==> config.mk <==
export PLATFORM = ihp-sg13g2
export DESIGN_NAME = lift_dispatcher
export DESIGN_NICKNAME = d
export VERILOG_FILES = /design/src/rtl/lift_pkg.sv /design/src/rtl/lift_car_select.sv /design/src/rtl/lift_dispatcher.sv
export SDC_FILE = /design/constraint.sdc
export NUM_CORES = 1
export LEC_CHECK = 0
export BUFFER_PORTS_ARGS = -buffer_cell sg13g2_buf_2
export CELL_PAD_IN_SITES_DETAIL_PLACEMENT = 0
export CELL_PAD_IN_SITES_GLOBAL_PLACEMENT = 1
export CORE_MARGIN = 20
export CORE_UTILIZATION = 50
export CTS_CLUSTER_DIAMETER = 40
export DETAILED_ROUTE_END_ITERATION = 8
export PLACE_DENSITY = 0.95
export SLEW_MARGIN = 10
export SYNTH_ARGS = -nofsm -noshare
export SYNTH_HDL_FRONTEND = slang
export SYNTH_SLANG_ARGS = --single-unit
==> constraint.sdc <==
create_clock -name clk -period 5.3 [get_ports clk]
set_input_delay 0.265 -clock clk [delete_from_list [all_inputs] [get_ports clk]]
set_output_delay 0.265 -clock clk [all_outputs]
set_load 0.01 [all_outputs]
==> src/rtl/lift_pkg.sv <==
// Shared defaults, dispatcher FSM state type and the floor distance helper.
package lift_pkg;

  localparam int NUM_FLOORS = 8;
  localparam int FLOOR_W    = 3;

  typedef enum logic [1:0] {
    S_IDLE   = 2'd0,
    S_SELECT = 2'd1,
    S_ISSUE  = 2'd2
  } disp_state_t;

  // Unsigned FLOOR_W+1-bit distance; no modular wrap between top and bottom floors.
  function automatic logic [FLOOR_W:0] floor_dist(input logic [FLOOR_W-1:0] a,
                                                  input logic [FLOOR_W-1:0] b);
    logic [FLOOR_W:0] wa;
    logic [FLOOR_W:0] wb;
    wa = {1'b0, a};
    wb = {1'b0, b};
    return (wa >= wb) ? (wa - wb) : (wb - wa);
  endfunction

endpackage

==> src/rtl/lift_car_select.sv <==
// Combinational nearest-idle-car picker; ties resolve to the lowest car index.
module lift_car_select
  import lift_pkg::*;
#(
  parameter int NUM_CARS = 2,
  parameter int FLOOR_W  = lift_pkg::FLOOR_W
) (
  input  logic [NUM_CARS*FLOOR_W-1:0] i_car_floor,
  input  logic [NUM_CARS-1:0]         i_car_idle,
  input  logic [FLOOR_W-1:0]          i_target,
  output logic [1:0]                  o_sel_car,
  output logic                        o_any_idle
);

  logic [FLOOR_W:0] w_best;
  logic [FLOOR_W:0] w_dist;

  always_comb begin
    o_sel_car  = '0;
    o_any_idle = 1'b0;
    w_best     = '1;
    w_dist     = '0;
    for (int i = 0; i < NUM_CARS; i++) begin
      w_dist = floor_dist(i_car_floor[i*FLOOR_W +: FLOOR_W], i_target);
      // Strict less-than keeps the earlier (lower-index) car on equal distance.
      if (i_car_idle[i] && (!o_any_idle || (w_dist < w_best))) begin
        o_any_idle = 1'b1;
        w_best     = w_dist;
        o_sel_car  = 2'(i);
      end
    end
  end

endmodule

==> src/rtl/lift_dispatcher.sv <==
// Group-control lift dispatcher: pending-call bitmap, round-robin floor scan, nearest-idle-car assignment.
// Defining LIFT_DISPATCH_EMERG_EN adds the emergency_stop input.
module lift_dispatcher
  import lift_pkg::*;
#(
  parameter int NUM_CARS    = 2,
  parameter int NUM_FLOORS  = lift_pkg::NUM_FLOORS,
  parameter int FLOOR_W     = lift_pkg::FLOOR_W,
  parameter int ACK_TIMEOUT = 15
) (
  input  logic                        clk,
  input  logic                        reset_n,
`ifdef LIFT_DISPATCH_EMERG_EN
  input  logic                        emergency_stop,
`endif
  input  logic                        call_valid,
  input  logic [FLOOR_W-1:0]          call_floor,
  output logic                        call_ready,
  input  logic [NUM_CARS*FLOOR_W-1:0] car_floor,
  input  logic [NUM_CARS-1:0]         car_idle,
  output logic [NUM_CARS-1:0]         asg_valid,
  output logic [FLOOR_W-1:0]          asg_floor,
  input  logic [NUM_CARS-1:0]         asg_ready,
  output logic [NUM_FLOORS-1:0]       pending,
  output logic                        busy,
  output disp_state_t                 dbg_state
);

  // Handshake: an assignment transfers on the edge where asg_valid[sel_car] and
  // asg_ready[sel_car] are both high; asg_floor is stable for the whole S_ISSUE stay.

  disp_state_t           r_state;
  logic [NUM_FLOORS-1:0] r_pending;
  logic [FLOOR_W-1:0]    r_ptr;
  logic [FLOOR_W-1:0]    r_asg_floor;
  logic [1:0]            r_sel_car;
  logic [3:0]            r_tmo;

  logic                  w_emerg;
  logic                  w_accept;
  logic                  w_ack;
  logic                  w_tmo_done;
  logic                  w_found;
  logic                  w_any_idle;
  logic [1:0]            w_sel_car;
  logic [FLOOR_W-1:0]    w_target;
  logic [FLOOR_W-1:0]    w_idx;
  logic [NUM_FLOORS-1:0] w_set;
  logic [NUM_FLOORS-1:0] w_clr;

`ifdef LIFT_DISPATCH_EMERG_EN
  assign w_emerg = emergency_stop;
`else
  assign w_emerg = 1'b0;
`endif

  assign call_ready = ~w_emerg;
  assign w_accept   = call_valid & call_ready;

  always_comb begin
    w_ack     = 1'b0;
    asg_valid = '0;
    for (int i = 0; i < NUM_CARS; i++) begin
      if (r_sel_car == 2'(i)) begin
        w_ack        = (r_state == S_ISSUE) && asg_ready[i];
        asg_valid[i] = (r_state == S_ISSUE) && !w_emerg;
      end
    end
  end

  assign w_tmo_done = (r_state == S_ISSUE) && !w_ack && (r_tmo == 4'(ACK_TIMEOUT - 1));

  // Out-of-range call floors match no bit and are silently dropped.
  always_comb begin
    w_set = '0;
    w_clr = '0;
    for (int f = 0; f < NUM_FLOORS; f++) begin
      w_set[f] = w_accept && (call_floor == FLOOR_W'(f));
      w_clr[f] = w_ack && (r_asg_floor == FLOOR_W'(f));
    end
  end

  // Round-robin scan starts just above the last served floor so no floor starves.
  always_comb begin
    w_found  = 1'b0;
    w_target = r_ptr;
    w_idx    = '0;
    for (int k = 1; k <= NUM_FLOORS; k++) begin
      w_idx = FLOOR_W'((int'(r_ptr) + k) % NUM_FLOORS);
      if (!w_found && r_pending[w_idx]) begin
        w_found  = 1'b1;
        w_target = w_idx;
      end
    end
  end

  lift_car_select #(
    .NUM_CARS (NUM_CARS),
    .FLOOR_W  (FLOOR_W)
  ) u_car_select (
    .i_car_floor (car_floor),
    .i_car_idle  (car_idle),
    .i_target    (w_target),
    .o_sel_car   (w_sel_car),
    .o_any_idle  (w_any_idle)
  );

  always_ff @(posedge clk or negedge reset_n) begin
    if (!reset_n) begin
      r_state     <= S_IDLE;
      r_pending   <= '0;
      r_ptr       <= FLOOR_W'(NUM_FLOORS - 1);
      r_asg_floor <= '0;
      r_sel_car   <= '0;
      r_tmo       <= '0;
    end else if (w_emerg) begin
      r_state   <= S_IDLE;
      r_pending <= '0;
      r_tmo     <= '0;
    end else begin
      // Clear beats a same-edge set: a call for the floor being retired counts as served.
      r_pending <= (r_pending | w_set) & ~w_clr;
      case (r_state)
        S_IDLE: begin
          if ((|r_pending) && (|car_idle)) r_state <= S_SELECT;
        end
        S_SELECT: begin
          if (w_any_idle && w_found) begin
            r_sel_car   <= w_sel_car;
            r_asg_floor <= w_target;
            r_tmo       <= '0;
            r_state     <= S_ISSUE;
          end else begin
            r_state <= S_IDLE;
          end
        end
        S_ISSUE: begin
          if (w_ack) begin
            r_ptr   <= r_asg_floor;
            r_tmo   <= '0;
            r_state <= S_IDLE;
          end else if (w_tmo_done) begin
            r_tmo   <= '0;
            r_state <= S_IDLE;
          end else begin
            r_tmo <= r_tmo + 4'd1;
          end
        end
        default: r_state <= S_IDLE;
      endcase
    end
  end

  assign pending   = r_pending;
  assign asg_floor = r_asg_floor;
  assign busy      = (r_state != S_IDLE);
  assign dbg_state = r_state;

endmodule

## Word level (Yosys, flattened, before mapping)

Index checks and enable logic that the tools add are counted.

- Register bits after elaboration: 22
- Logic and storage cells: 157
- Output and inout port bits: 17
- Input port bits: 16

- Bitwise gates (word level): 3
- Reductions and logical operators: 52
- Add/sub/neg operators: 13
- Equal/unequal tests: 21
- Mux-type cells: 51
- Magnitude comparators: 11

Operators by type and width:

| cell | count |
|---|---|
| 3-bit by 4-bit < comparator with 1-bit output (second input constant) | 8 |
| 1-bit logical AND | 30 |
| 1-bit binary-select mux with 3-bit select | 8 |
| 3-bit == test (second input constant) | 8 |
| 3-bit 2-to-1 mux | 8 |
| 4-bit 2-to-1 mux | 6 |
| 1-bit 2-to-1 mux | 23 |
| 3-bit by 3-bit subtractor with 4-bit output | 4 |
| 3-bit adder (second input constant) | 4 |
| 3-bit by 2-bit == test with 1-bit output (second input constant) | 4 |
| 1-bit logical NOT | 9 |
| 8-bit bitwise AND | 1 |
| 2-bit 2-to-1 mux | 4 |
| 8-bit NOT | 1 |
| 8-bit bitwise OR | 1 |
| 4-bit one-hot mux with 2 select lines | 1 |
| 2-bit AND reduction | 4 |
| 8-bit OR reduction | 1 |
| 3-bit by 1-bit adder with 3-bit output (second input constant) | 2 |
| 3-bit by 2-bit adder with 3-bit output (second input constant) | 2 |
| 3-bit by 1-bit == test with 1-bit output (second input constant) | 2 |
| 3-bit >= comparator | 2 |
| 3-bit logical NOT | 2 |
| 2-bit one-hot mux with 3 select lines | 1 |
| 11 further kinds | 15 |

## Depth between registers and ports, before layout

Gate-level depths: netlist of the first run.

- Word-level depth: 35
- Mapped depth: 17
- Gate-level depth less buffers: 12

## Hierarchy

From an unflattened synthesis of the first run, not the netlist that was laid out.

- Cell total of the unflattened synthesis: 288
- Area total of the unflattened synthesis: 3,918.5 um^2

Modules (own cells, without submodules):

| module | area each (um^2) | times used | seq. area each (um^2) | cells an instance |
|---|---|---|---|---|
| lift_dispatcher | 3,310.9 | 1 | 1,077.8 | 224 |
| lift_car_select | 607.6 | 1 | 0.0 | 64 |

## Worst setup path after synthesis of the first run

No wires, ideal clock.

- Kind: register -> register
- From: register r_ptr[1]
- To: register r_sel_car[0]
- Stages on the path, launching flop included: 14
- Data arrival time: 2,162 ps
- Data required time: 5,183 ps
- Buffers on the path: 1
- Library setup time: 117 ps
- Clock period less this slack: 2,279 ps
- Setup slack: 3,021 ps
- Cells stage by stage: dfrbpq_1 buf_16 mux4_1 nand2b_1 a221oi_1 nand4_1 nand4_1 xnor2_1 nor4_1 or4_1 o21ai_1 nand3_1 a221oi_1 a21o_1

- Cells in the longest elaborated chain, start to end: 34
- Elaborated cells on any way between the ends: 70
- Classes of those cells: add/sub (12); order compare (3); mux (37); reduce/logical (18)

RTL lines:

| element | line | text |
|---|---|---|
| start, declared | lift_dispatcher.sv:34 | `logic [FLOOR_W-1:0] r_ptr;` |
| start signal, assigned | lift_dispatcher.sv:112 | `r_ptr <= FLOOR_W'(NUM_FLOORS - 1);` |
| start signal, assigned | lift_dispatcher.sv:139 | `r_ptr <= r_asg_floor;` |
| 3-bit by 1-bit adder with 3-bit output | lift_dispatcher.sv:89 | `w_idx = FLOOR_W'((int'(r_ptr) + k) % NUM_FLOORS);` |
| 1-bit binary-select mux with 3-bit select | lift_dispatcher.sv:90 | `if (!w_found && r_pending[w_idx]) begin` |
| 1-bit 2-to-1 mux (implied by the code) | lift_dispatcher.sv:90 |  |
| 1-bit 2-to-1 mux | lift_dispatcher.sv:90 |  |
| 1-bit logical NOT | lift_dispatcher.sv:90 |  |
| 1-bit logical AND | lift_dispatcher.sv:90 |  |
| 1-bit 2-to-1 mux | lift_dispatcher.sv:90 |  |
| 1-bit logical NOT | lift_dispatcher.sv:90 |  |
| [... 18 more ...] | n/a |  |
| 4-bit 2-to-1 mux | lift_pkg.sv:20 | `return (wa >= wb) ? (wa - wb) : (wb - wa);` |
| 4-bit 2-to-1 mux | lift_car_select.sv:26 | `if (i_car_idle[i] && (!o_any_idle \|\| (w_dist < w_best))) begin` |
| 4-bit < comparator | lift_car_select.sv:26 |  |
| 1-bit logical OR | lift_car_select.sv:26 |  |
| 1-bit logical AND | lift_car_select.sv:26 |  |
| 1-bit 2-to-1 mux | lift_car_select.sv:26 |  |
| 1-bit logical AND | lift_dispatcher.sv:128 | `if (w_any_idle && w_found) begin` |
| 2-bit AND reduction (no line) | n/a |  |
| end signal, assigned | lift_dispatcher.sv:129 | `r_sel_car <= w_sel_car;` |
| end, declared | lift_dispatcher.sv:36 | `logic [1:0] r_sel_car;` |

Parallel ways exist; a longest one is shown, timed or not. The select of a mux whose other input is x is not followed.
A chain may end at the register's enable or synchronous reset.

## Worst setup path after layout of the first run

Ends and elaborated chain as after synthesis.

==> run_results.csv, run 1 <==
group,metric,value,unit
power,leakagePower,0.234,uW
worst_hold_path,worstHoldPathType,"input pin to flip-flop",
logic_synthesis,avgSynthCellArea,13.4,um^2
global_routing,grt_max_degree,9,
timing,tns,0,ps
die,die-area,17600,um^2
power,power_density,292,nW/um^2
timing,period_share,56.6,%
global_routing,antenna_found_initial,0,
clock_tree,htree_levels,2,
run_status,status,"completed",
global_routing,grt_pass1_wl,15400,um
timing,slew_violations,0,
clock_tree,ctsResizeCount,0,
global_routing,overflow,0,
placed_design,io_buffers,31,
setup_path,path_buf_inv,3,
power,power_frac_seq,26.5,%
clock_tree,clk_latency,190,ps
die,num_rows,23,
power,p_sw,621,uW
run,drv_cap,0,
setup_path,cp.arrival,3080,ps
clock_tree,path_clk_slew,40,ps
drt,ant_nets,0,
setup_path,endpoint_kind,"flip-flop",
cells_and_area,multi_input_area,2970,um^2
logic_synthesis,synth_warnings,1,
drt,wl_per_cell,25.8,um
logic_synthesis,synth_top_area_share,23.9,%
setup_path,worst_ep_required_time,5380,ps
die,ios,33,
placed_design,gp_congestion,0.500,
logic_synthesis,synth.area.top_cells,"dfrbpq_1, mux2_1, a21oi_1",
timing,holdWs,294,ps
clock_tree,clock_path_buffers,2,
cells_and_area,antenna_cells,0,
cells_and_area,fillers,464,
drt,first_pass_iters,4,
timing,hold_viol,0,
setup_path,crit_chain,"buf_1 -> buf_1 -> mux2_1 -> mux2_1 -> a221oi_1 -> nand2_1 -> nor3_2 -> or2_1 -> buf_1 -> nor2_2 -> a221oi_1 -> nand4_1 -> a221oi_1 -> a221oi_1 -> a21o_1",
clock_tree,cts_made_buffers,5,
power,pwr-share-comb,68.1,%
power,internal_power,734,uW
logic_synthesis,synth_common_cells,"a21oi_1, nand2_1, mux2_1",
setup_path,slowest_stage,"a221oi_1",
global_routing,track_usage,7.41,%
logic_synthesis,synth-seq-cells,21,
logic_synthesis,synth_most_common_cell,"a21oi_1",
cells_and_area,regArea,1030,um^2
power,peakVddDrop,2080,uV
cells_and_area,area_growth,7.79,%
setup_path,cpPeakStageDelay,360,ps
global_routing,grt_pass1_vias,2512,
cells_and_area,final_core_util,57.7,%
die,start_util,53.5,%
timing,report.final.setup_viol,0,
clock_tree,cts_tree,"built",
power,clkPwrFrac,5.4,%
logic_synthesis,post-synth-top-area-cell,"dfrbpq_1",
logic_synthesis,synth_cell_types,35,
setup_path,crit_type,"flip-flop to flip-flop",
timing,worstMarginPinSlew,397,ps
clock_tree,cts.root.buffer_cell,"buf_4",
clock_tree,cts-hold-fix-buffers,0,
setup_path,cp_common_cell,"a221oi_1",
die,chipHeight,133,um
cells_and_area,drive_gt1_share,10.6,%
timing,post-route-min-period,3000,ps
placed_design,hpwl,7620,um
timing,drv_fanout,0,
die,die_x,133,um
setup_path,path_max_fanout,8,
timing,max_freq,0.333,GHz
cells_and_area,nNetsFinal,384,
logic_synthesis,synth_seq_area_share,23.9,%
die,taps,0,
setup_path,cp-start-kind,"flip-flop",
clock_tree,cts_setup_buffers,0,
logic_synthesis,postSynthNetCount,338,
drt,drcViolationCount,0,
power,swShare,45.8,%
logic_synthesis,synth_top_flop_cell,"dfrbpq_1",
drt,via_per_inst,7.07,
timing,finClkSkew,4.54,ps
drt,dr_total_vias,2609,
timing,slew_headroom,84.2,%
clock_tree,clock-sinks,21,
die,coreArea,8050,um^2
timing,rsz0062_at_grt,"no",
drt,wirelength,9510,um
logic_synthesis,synthesis.area,4310,um^2
drt,drt_iter0_markers,167,
setup_path,critPathTopFamily,"compound AO/OA/AOI/OAI gates",
logic_synthesis,syn_inst,322,
flip-flops by register name, indices dropped and copies added (netlist names):
signal	flops
pending	8
r_ptr	3
dbg_state	2
asg_floor	3
r_sel_car	1
r_tmo	4
routing by layer:
| layer | GRT usage [%] | wire length, um |
|---|---|---|
| Metal2 | 19.7 | 4900 |
| Metal3 | 11.0 | 4000 |
| Metal4 | 0.107 | 601 |
| Metal5 | 0 | 0 |
path summary, 6_finish.rpt:
kind | from | endpoint | slack [ps] | cells after the start
worst min-delay path | car_idle[1] | dbg_state[0]$_DFFE_PN0P_ | 290 | 3
max in group asynchronous | reset_n | pending[6]$_DFF_PN0_ | 4700 | 2
worst max register to register | r_ptr[1]$_DFFE_PN1P_ | r_sel_car[0]$_DFFE_PN0P_ | 2300 | 15
worst max-delay path | r_ptr[1]$_DFFE_PN1P_ | r_sel_car[0]$_DFFE_PN0P_ | 2300 | 15
min in group asynchronous | reset_n | dbg_state[1]$_DFFE_PN0P_ | 310 | 1
worst min register to register | pending[0]$_DFF_PN0_ | pending[0]$_DFF_PN0_ | 310 | 2
cell families after synthesis:
logic type,count (synthesis),synth area share [%]
and+or+nand+nor,146,30.9
AOI/OAI and AO/OA,91,22.1
buffers and inverters,31,6.99
muxes,29,15.0
DFF,21,23.9
xor gates and xnor gates,3,1.01
other,1,0.168
power groups by stage:
stage	logic, uW	clock network (uW)	registers (uW)
final	923	73.6	359
after global routing	1010	80.8	367
after CTS	912	75.3	358
after detailed placement	907	0	361
after global placement	889	0	361
after floorplan	738	0	350
layout by cell type (no fill, tap or decap), drive strengths merged, types with 16 or more instances in the layout:
master,n
buf,65
a21oi,33
dfrbpq,21
a22oi,17
and2,20
nor2b,16
nor2,23
nand2,24
o21ai,22
mux2,23
tightest hold or removal path: cells and delay by family:
family	cells	cell delay [ps]
AND/OR/NAND/NOR	2	130
buffers and inverters	1	60
stage by stage:
step	setup slack [ps]	instances	instance area [um^2]	power, uW
global route	2060	369	4640	1460
detailed placement	2340	361	4560	1270
floorplan	3020	322	4310	1090
CTS	2310	369	4640	1350
global placement	2430	361	4560	1250
finish	2300	369	4640	1360
layout make-up:
cell class              count  area share [%]
clock buffers               5            1.56
clock inverters             3           0.352
inverters                  10            1.21
multi-input cells         269            64.0
flip-flops and latches     21            22.1
tie cells                   1           0.156
repair buffers             60            10.6
Note: power is estimated with default switching activity, not from simulation.
==> inputs of run 2 (changes only) <==
--- a/config.mk
+++ b/config.mk
@@ -9,10 +9,10 @@
 export CELL_PAD_IN_SITES_DETAIL_PLACEMENT = 0
 export CELL_PAD_IN_SITES_GLOBAL_PLACEMENT = 1
 export CORE_MARGIN = 20
-export CORE_UTILIZATION = 50
+export CORE_UTILIZATION = 42
 export CTS_CLUSTER_DIAMETER = 40
 export DETAILED_ROUTE_END_ITERATION = 8
-export PLACE_DENSITY = 0.95
+export PLACE_DENSITY = 0.88
 export SLEW_MARGIN = 10
 export SYNTH_ARGS = -nofsm -noshare
 export SYNTH_HDL_FRONTEND = slang
==> constraint.sdc (replaced) <==
create_clock -name clk -period 2.48 [get_ports clk]
set_input_delay 0.124 -clock clk [delete_from_list [all_inputs] [get_ports clk]]
set_output_delay 0.124 -clock clk [all_outputs]
set_load 0.01 [all_outputs]
==> run 2 against run 1 <==
Clock skew decreased by 1.5 ps. Clock-buffer cell count is the same. Via count is 4.8% higher. Wire length rose by 4.4%. Global-route usage fell by 0.92 points. Register-to-register slack got worse by 2300 ps. Die area grew 13%.
==> run_results.csv, run 2 (same netlist as run 1, synthesis figures left out) <==
group,metric,value,unit
die,coreArea,9910,um^2
cells_and_area,final_core_util,51.2,%
drt,wl_per_cell,24.0,um
cells_and_area,fillers,630,
drt,drcViolationCount,0,
drt,via_per_inst,6.62,
placed_design,dp_cells,389,
run_status,status,"completed",
timing,report.final.setup_viol,0,
global_routing,grt_pass1_vias,2572,
drt,drt-metal2-wl,5410,um
clock_tree,cts_tree,"built",
cells_and_area,layout.cells.most_common,"buf_1",
timing,drv_fanout,0,
setup_path,cp.arrival,2520,ps
cells_and_area,nNetsFinal,428,
placed_design,dpl-instance-area,4800,um^2
cells_and_area,largest_reg_flops,8,
global_routing,antenna_found_initial,0,
die,die_x,141,um
setup_path,endpoint_kind,"flip-flop",
clock_tree,cts.root.buffer_cell,"buf_4",
timing,worstMarginPinSlew,266,ps
setup_path,path_max_fanout,7,
drt,routed.top_layer,"Metal5",
worst_hold_path,worstHoldPathType,"input pin to async pin",
setup_path,cp-start-kind,"flip-flop",
drt,wl_metal4,430,um
placed_design,gp_congestion,0.509,
die,start_util,43.5,%
die,die-area,20000,um^2
drt,route.metal3.wl,4080,um
global_routing,grt_max_degree,9,
drt,dr_total_vias,2734,
clock_tree,clk_latency,190,ps
global_routing,grt_pass1_wl,15400,um
die,taps,0,
clock_tree,path_clk_slew,40,ps
die,num_rows,26,
timing,slew_violations,0,
clock_tree,clock_path_buffers,2,
run,drv_cap,0,
drt,drt_iter0_markers,242,
die,ios,33,
drt,wirelength,9930,um
timing,max_freq,0.409,GHz
timing,finClkSkew,3.06,ps
timing,period_share,98.6,%
cells_and_area,fin_area,5070,um^2
timing,rsz0062_at_grt,"yes",
setup_path,crit_type,"flip-flop to flip-flop",
placed_design,io_buffers,31,
global_routing,overflow,0,
setup_path,worst_ep_required_time,2550,ps
cells_and_area,layout_common_cells,"buf_1, buf_2, a21oi_1",
cells_and_area,area_growth,17.7,%
drt,ant_nets,0,
timing,slew_headroom,89.4,%
cells_and_area,antenna_cells,0,
clock_tree,htree_levels,2,
clock_tree,clock-sinks,21,
cells_and_area,stdcell_count,413,
timing,post-route-min-period,2440,ps
timing,tns,0,ps
die,chipHeight,141,um
placed_design,hpwl,7780,um
clock_tree,cts_made_buffers,5,
global_routing,track_usage,6.49,%
timing,hold_viol,0,
cells_and_area,drive_gt1_share,17.7,%
drt,first_pass_iters,4,
==> run 2: final timing paths <==
check / start / endpoint / slack (ps) / cells past startpoint
worst max-delay path: r_ptr[1]$_DFFE_PN1P_ / r_sel_car[0]$_DFFE_PN0P_ / 40 / 14
worst min-delay path: reset_n / r_tmo[1]$_DFFE_PN0P_ / 120 / 1
worst max register to register: r_ptr[1]$_DFFE_PN1P_ / r_sel_car[0]$_DFFE_PN0P_ / 40 / 14
worst min register to register: asg_floor[2]$_DFFE_PN0P_ / asg_floor[2]$_DFFE_PN0P_ / 320 / 2
max in group asynchronous: reset_n / r_ptr[1]$_DFFE_PN1P_ / 1880 / 3
min in group clk: car_idle[1] / dbg_state[0]$_DFFE_PN0P_ / 140 / 3
==> run 2: area by class of cell <==
cell class	instances	area [um^2]	area share [%]
Tie cell	1	7.26	0.143
Sequential cell	21	1030	20.4
Multi-Input combinational cell	269	3000	59.2
Inverter	10	56.2	1.11
Clock buffer	5	72.6	1.43
Timing Repair Buffer	104	885	17.5
Clock inverter	3	16.3	0.322
==> run 2: critical path: stages (launching register included) <==
cell and delay (ps):
dfrbpq_2 230, buf_2 110, mux4_1 240, nand2b_1 140, a221oi_1 180, buf_2 140
and3_1 130, a22oi_1 110, or2_2 200, and3_1 90, or4_1 200, o21ai_1 170
nand3_1 120, a221oi_1 150, a21o_1 130
==> run 2: what timing repair did <==
action                     CTS  global route
gates cloned                 0             0
resized for setup            1            22
setup endpoints to repair    1             1
hold buffers                 0             0
pin swaps                    3            13
setup buffers                4            12
==> run 2: routing by layer <==
layer,vias to the layer above,GRT usage (%)
Metal1,1385,-
Metal2,1265,17.3
Metal3,82,9.63
Metal4,2,0
Metal5,-,0
==> run 2: stage by stage <==
| step | hold slack, ps | setup slack, ps |
|---|---|---|
| global placement | 315 | 16.5 |
| CTS | 117 | 3.30 |
| floorplan | 221 | 201 |
| detailed placement | 314 | -8.25 |
| global route | 117 | -97.1 |
| finish | 121 | 35.8 |
Power of run 2 is left out: the tool's default activity adds up to more than one toggle a clock period on the data nets, which glitch-free logic cannot reach.
==> inputs of run 3 (changes only) <==
--- a/config.mk
+++ b/config.mk
@@ -5,11 +5,12 @@
 export SDC_FILE = /design/constraint.sdc
 export NUM_CORES = 1
 export LEC_CHECK = 0
+export ABC_AREA = 1
 export BUFFER_PORTS_ARGS = -buffer_cell sg13g2_buf_2
 export CELL_PAD_IN_SITES_DETAIL_PLACEMENT = 0
 export CELL_PAD_IN_SITES_GLOBAL_PLACEMENT = 1
 export CORE_MARGIN = 20
-export CORE_UTILIZATION = 42
+export CORE_UTILIZATION = 39
 export CTS_CLUSTER_DIAMETER = 40
 export DETAILED_ROUTE_END_ITERATION = 8
 export PLACE_DENSITY = 0.88
==> constraint.sdc (replaced) <==
create_clock -name clk -period 2.48 [get_ports clk]
set_input_delay 0.496 -clock clk [delete_from_list [all_inputs] [get_ports clk]]
set_output_delay 0.496 -clock clk [all_outputs]
set_load 0.01 [all_outputs]
==> run 3 against run 2 <==
The flow now finishes with violations (negative setup slack). Clock skew grew 2.2 ps. Critical path depth grew 12. Sequential share of layout area grew 2.5 points. First-iteration DRC count shrank 51%. Largest cell class unchanged. Die area shrank 6.8%. Via count shrank 16%.
==> run_results.csv, run 3 <==
group,metric,value,unit
run_status,status,"finished, violations left",
run_status,violations,"negative setup slack",
timing,drv_fanout,0,
cells_and_area,layout_common_cells,"nand2_1, buf_1, nand3_1",
logic_synthesis,synth_top_flop_cell,"dfrbpq_1",
logic_synthesis,syn_inst,332,
timing,period_share,101,%
drt,dr_total_vias,2305,
timing,max_freq,0.398,GHz
global_routing,antenna_found_initial,0,
global_routing,grt_pass1_wl,12200,um
clock_tree,cts_made_buffers,5,
drt,wirelength,7660,um
clock_tree,path_clk_slew,50,ps
clock_tree,htree_levels,2,
clock_tree,clock_path_buffers,2,
die,chipHeight,136,um
timing,report.final.setup_viol,8,
logic_synthesis,synth_most_common_cell,"nand2_1",
cells_and_area,layout.cells.most_common,"nand2_1",
setup_path,cp-start-kind,"flip-flop",
placed_design,io_buffers,31,
timing,hold_viol,0,
placed_design,gp_congestion,0.529,
cells_and_area,nNetsFinal,441,
clock_tree,clock-sinks,21,
placed_design,dp_worst_setup_slack,-140,ps
timing,finClkSkew,5.22,ps
setup_path,crit_type,"flip-flop to flip-flop",
die,coreArea,8710,um^2
global_routing,track_usage,5.66,%
cells_and_area,largest_reg_flops,8,
logic_synthesis,synth_cell_types,26,
worst_hold_path,worstHoldPathType,"flip-flop to flip-flop",
drt,wl_per_cell,18.0,um
drt,via_per_inst,5.41,
logic_synthesis,synth_top_area_share,28.4,%
clock_tree,cts.root.buffer_cell,"buf_4",
logic_synthesis,synth_warnings,1,
cells_and_area,final_core_util,51.8,%
global_routing,grt_max_degree,9,
global_routing,overflow,0,
die,die-area,18600,um^2
logic_synthesis,synth.area.top_cells,"dfrbpq_1, nand2_1, nand3_1",
global_routing,grt_pass1_vias,2202,
worst_hold_path,hold_depth,2,
die,die_x,136,um
logic_synthesis,post-synth-top-area-cell,"dfrbpq_1",
drt,drt_iter0_markers,119,
timing,fin_ws,-30.5,ps
logic_synthesis,avgSynthCellArea,10.9,um^2
timing,slew_headroom,91.7,%
cells_and_area,fillers,553,
cells_and_area,area_growth,24.4,%
logic_synthesis,synth_seq_area_share,28.4,%
timing,worstMarginPinSlew,207,ps
die,num_rows,24,
setup_path,cp.arrival,2570,ps
clock_tree,clk_latency,190,ps
run,drv_cap,0,
timing,rsz0062_at_grt,"yes",
die,ios,33,
clock_tree,cts-hold-fix-buffers,0,
logic_synthesis,synth-seq-cells,21,
placed_design,hpwl,6150,um
drt,ant_nets,0,
logic_synthesis,synth_common_cells,"nand2_1, nand3_1, inv_1",
logic_synthesis,postSynthNetCount,348,
setup_path,endpoint_kind,"flip-flop",
logic_synthesis,synthesis.area,3630,um^2
cells_and_area,antenna_cells,0,
timing,holdWs,305,ps
die,taps,0,
die,start_util,41.6,%
timing,slew_violations,0,
drt,drcViolationCount,0,
clock_tree,cts_tree,"built",
drt,first_pass_iters,4,
setup_path,worst_ep_required_time,2540,ps
setup_path,path_max_fanout,8,
cells_and_area,drive_gt1_share,22.5,%
timing,post-route-min-period,2510,ps
setup_path,reg2regPathDepth,26,
[run 3: changes by cell type after synthesis, moves of 12 or more]
cell,change
nor2_1,+12
mux2_1,-23
nand3_1,+33
inv_1,+28
a21oi_1,-29
o21ai_1,-14
and2_1,-18
nand2_1,+82
a221oi_1,-14
nand2_2,+14
[run 3: layout make-up]
type                            count  area (um^2)  area share, %
Inverter                           39          220           4.87
Timing Repair Buffer               92          797           17.7
Multi-Input combinational cell    265         2370           52.5
Clock inverter                      3         16.3          0.362
Sequential cell                    21         1030           22.9
Clock buffer                        5         72.6           1.61
Tie cell                            1         7.26          0.161
[run 3: worst max-delay path, cell delays in order, from the launching register on]
cell and delay [ps]:
dfrbpq_2 210, buf_8 90, xnor2_1 90, buf_2 130, nand2_2 80, nand3_1 60
nand2_2 70, nor2_2 90, nand3_1 100, buf_4 100, nor3_2 160, inv_2 70
nand2_1 60, nand2_2 110, xnor2_1 140, xnor2_1 130, nand2_1 70, nand2_1 50
nand2_1 50, a21oi_1 70, nand2_1 70, nand2_2 50, nand2_2 50, nand3_1 50
buf_4 130, nand2_1 60, o21ai_1 40
[run 3: metal layers]
layer	global-route usage [%]	routed length (um)	up-vias
Metal1	-	-	1243
Metal3	8.63	3170	51
Metal4	0.0515	227	0
Metal5	0	0	-
Metal2	14.7	4260	1011
[run 3: cells by family (layout without fill, tap and decap cells)]
kind of cell	count (synthesis)	after routing	share of synthesized area, %
AO/OA/AOI/OAI	21	21	5.75
XOR/XNOR	10	10	4.00
buffers and inverters	45	139	8.41
flip-flops	21	21	28.4
other	1	1	0.200
AND/OR/NAND/NOR	234	234	53.3
[run 3: path summary, 6_finish.rpt]
| check | start | end | slack [ps] |
|---|---|---|---|
| worst max-delay path | r_ptr[0]$_DFFE_PN1P_ | asg_floor[0]$_DFFE_PN0P_ | -30 |
| worst min-delay path | r_sel_car[0]$_DFFE_PN0P_ | r_sel_car[0]$_DFFE_PN0P_ | 310 |
| worst max register to register | r_ptr[0]$_DFFE_PN1P_ | asg_floor[0]$_DFFE_PN0P_ | -30 |
| worst min register to register | r_sel_car[0]$_DFFE_PN0P_ | r_sel_car[0]$_DFFE_PN0P_ | 310 |
| max in group asynchronous | reset_n | r_ptr[0]$_DFFE_PN1P_ | 1410 |
| min in group asynchronous | reset_n | dbg_state[0]$_DFFE_PN0P_ | 550 |
[run 3: what timing repair did]
action	in CTS	in global routing
resized for setup	12	19
pin swaps	7	13
cloned	0	0
setup endpoints to repair	9	10
setup buffers	20	6
[run 3: per-stage QoR]
stage               instance area [um^2]  TNS, ps  cells
floorplan                           3630        0    332
global placement                    4110    -34.4    393
detailed placement                  4110     -961    393
CTS                                 4390        0    421
global route                        4510    -2160    426
finish                              4510     -136    426
Power of run 3 is left out for the same reason.
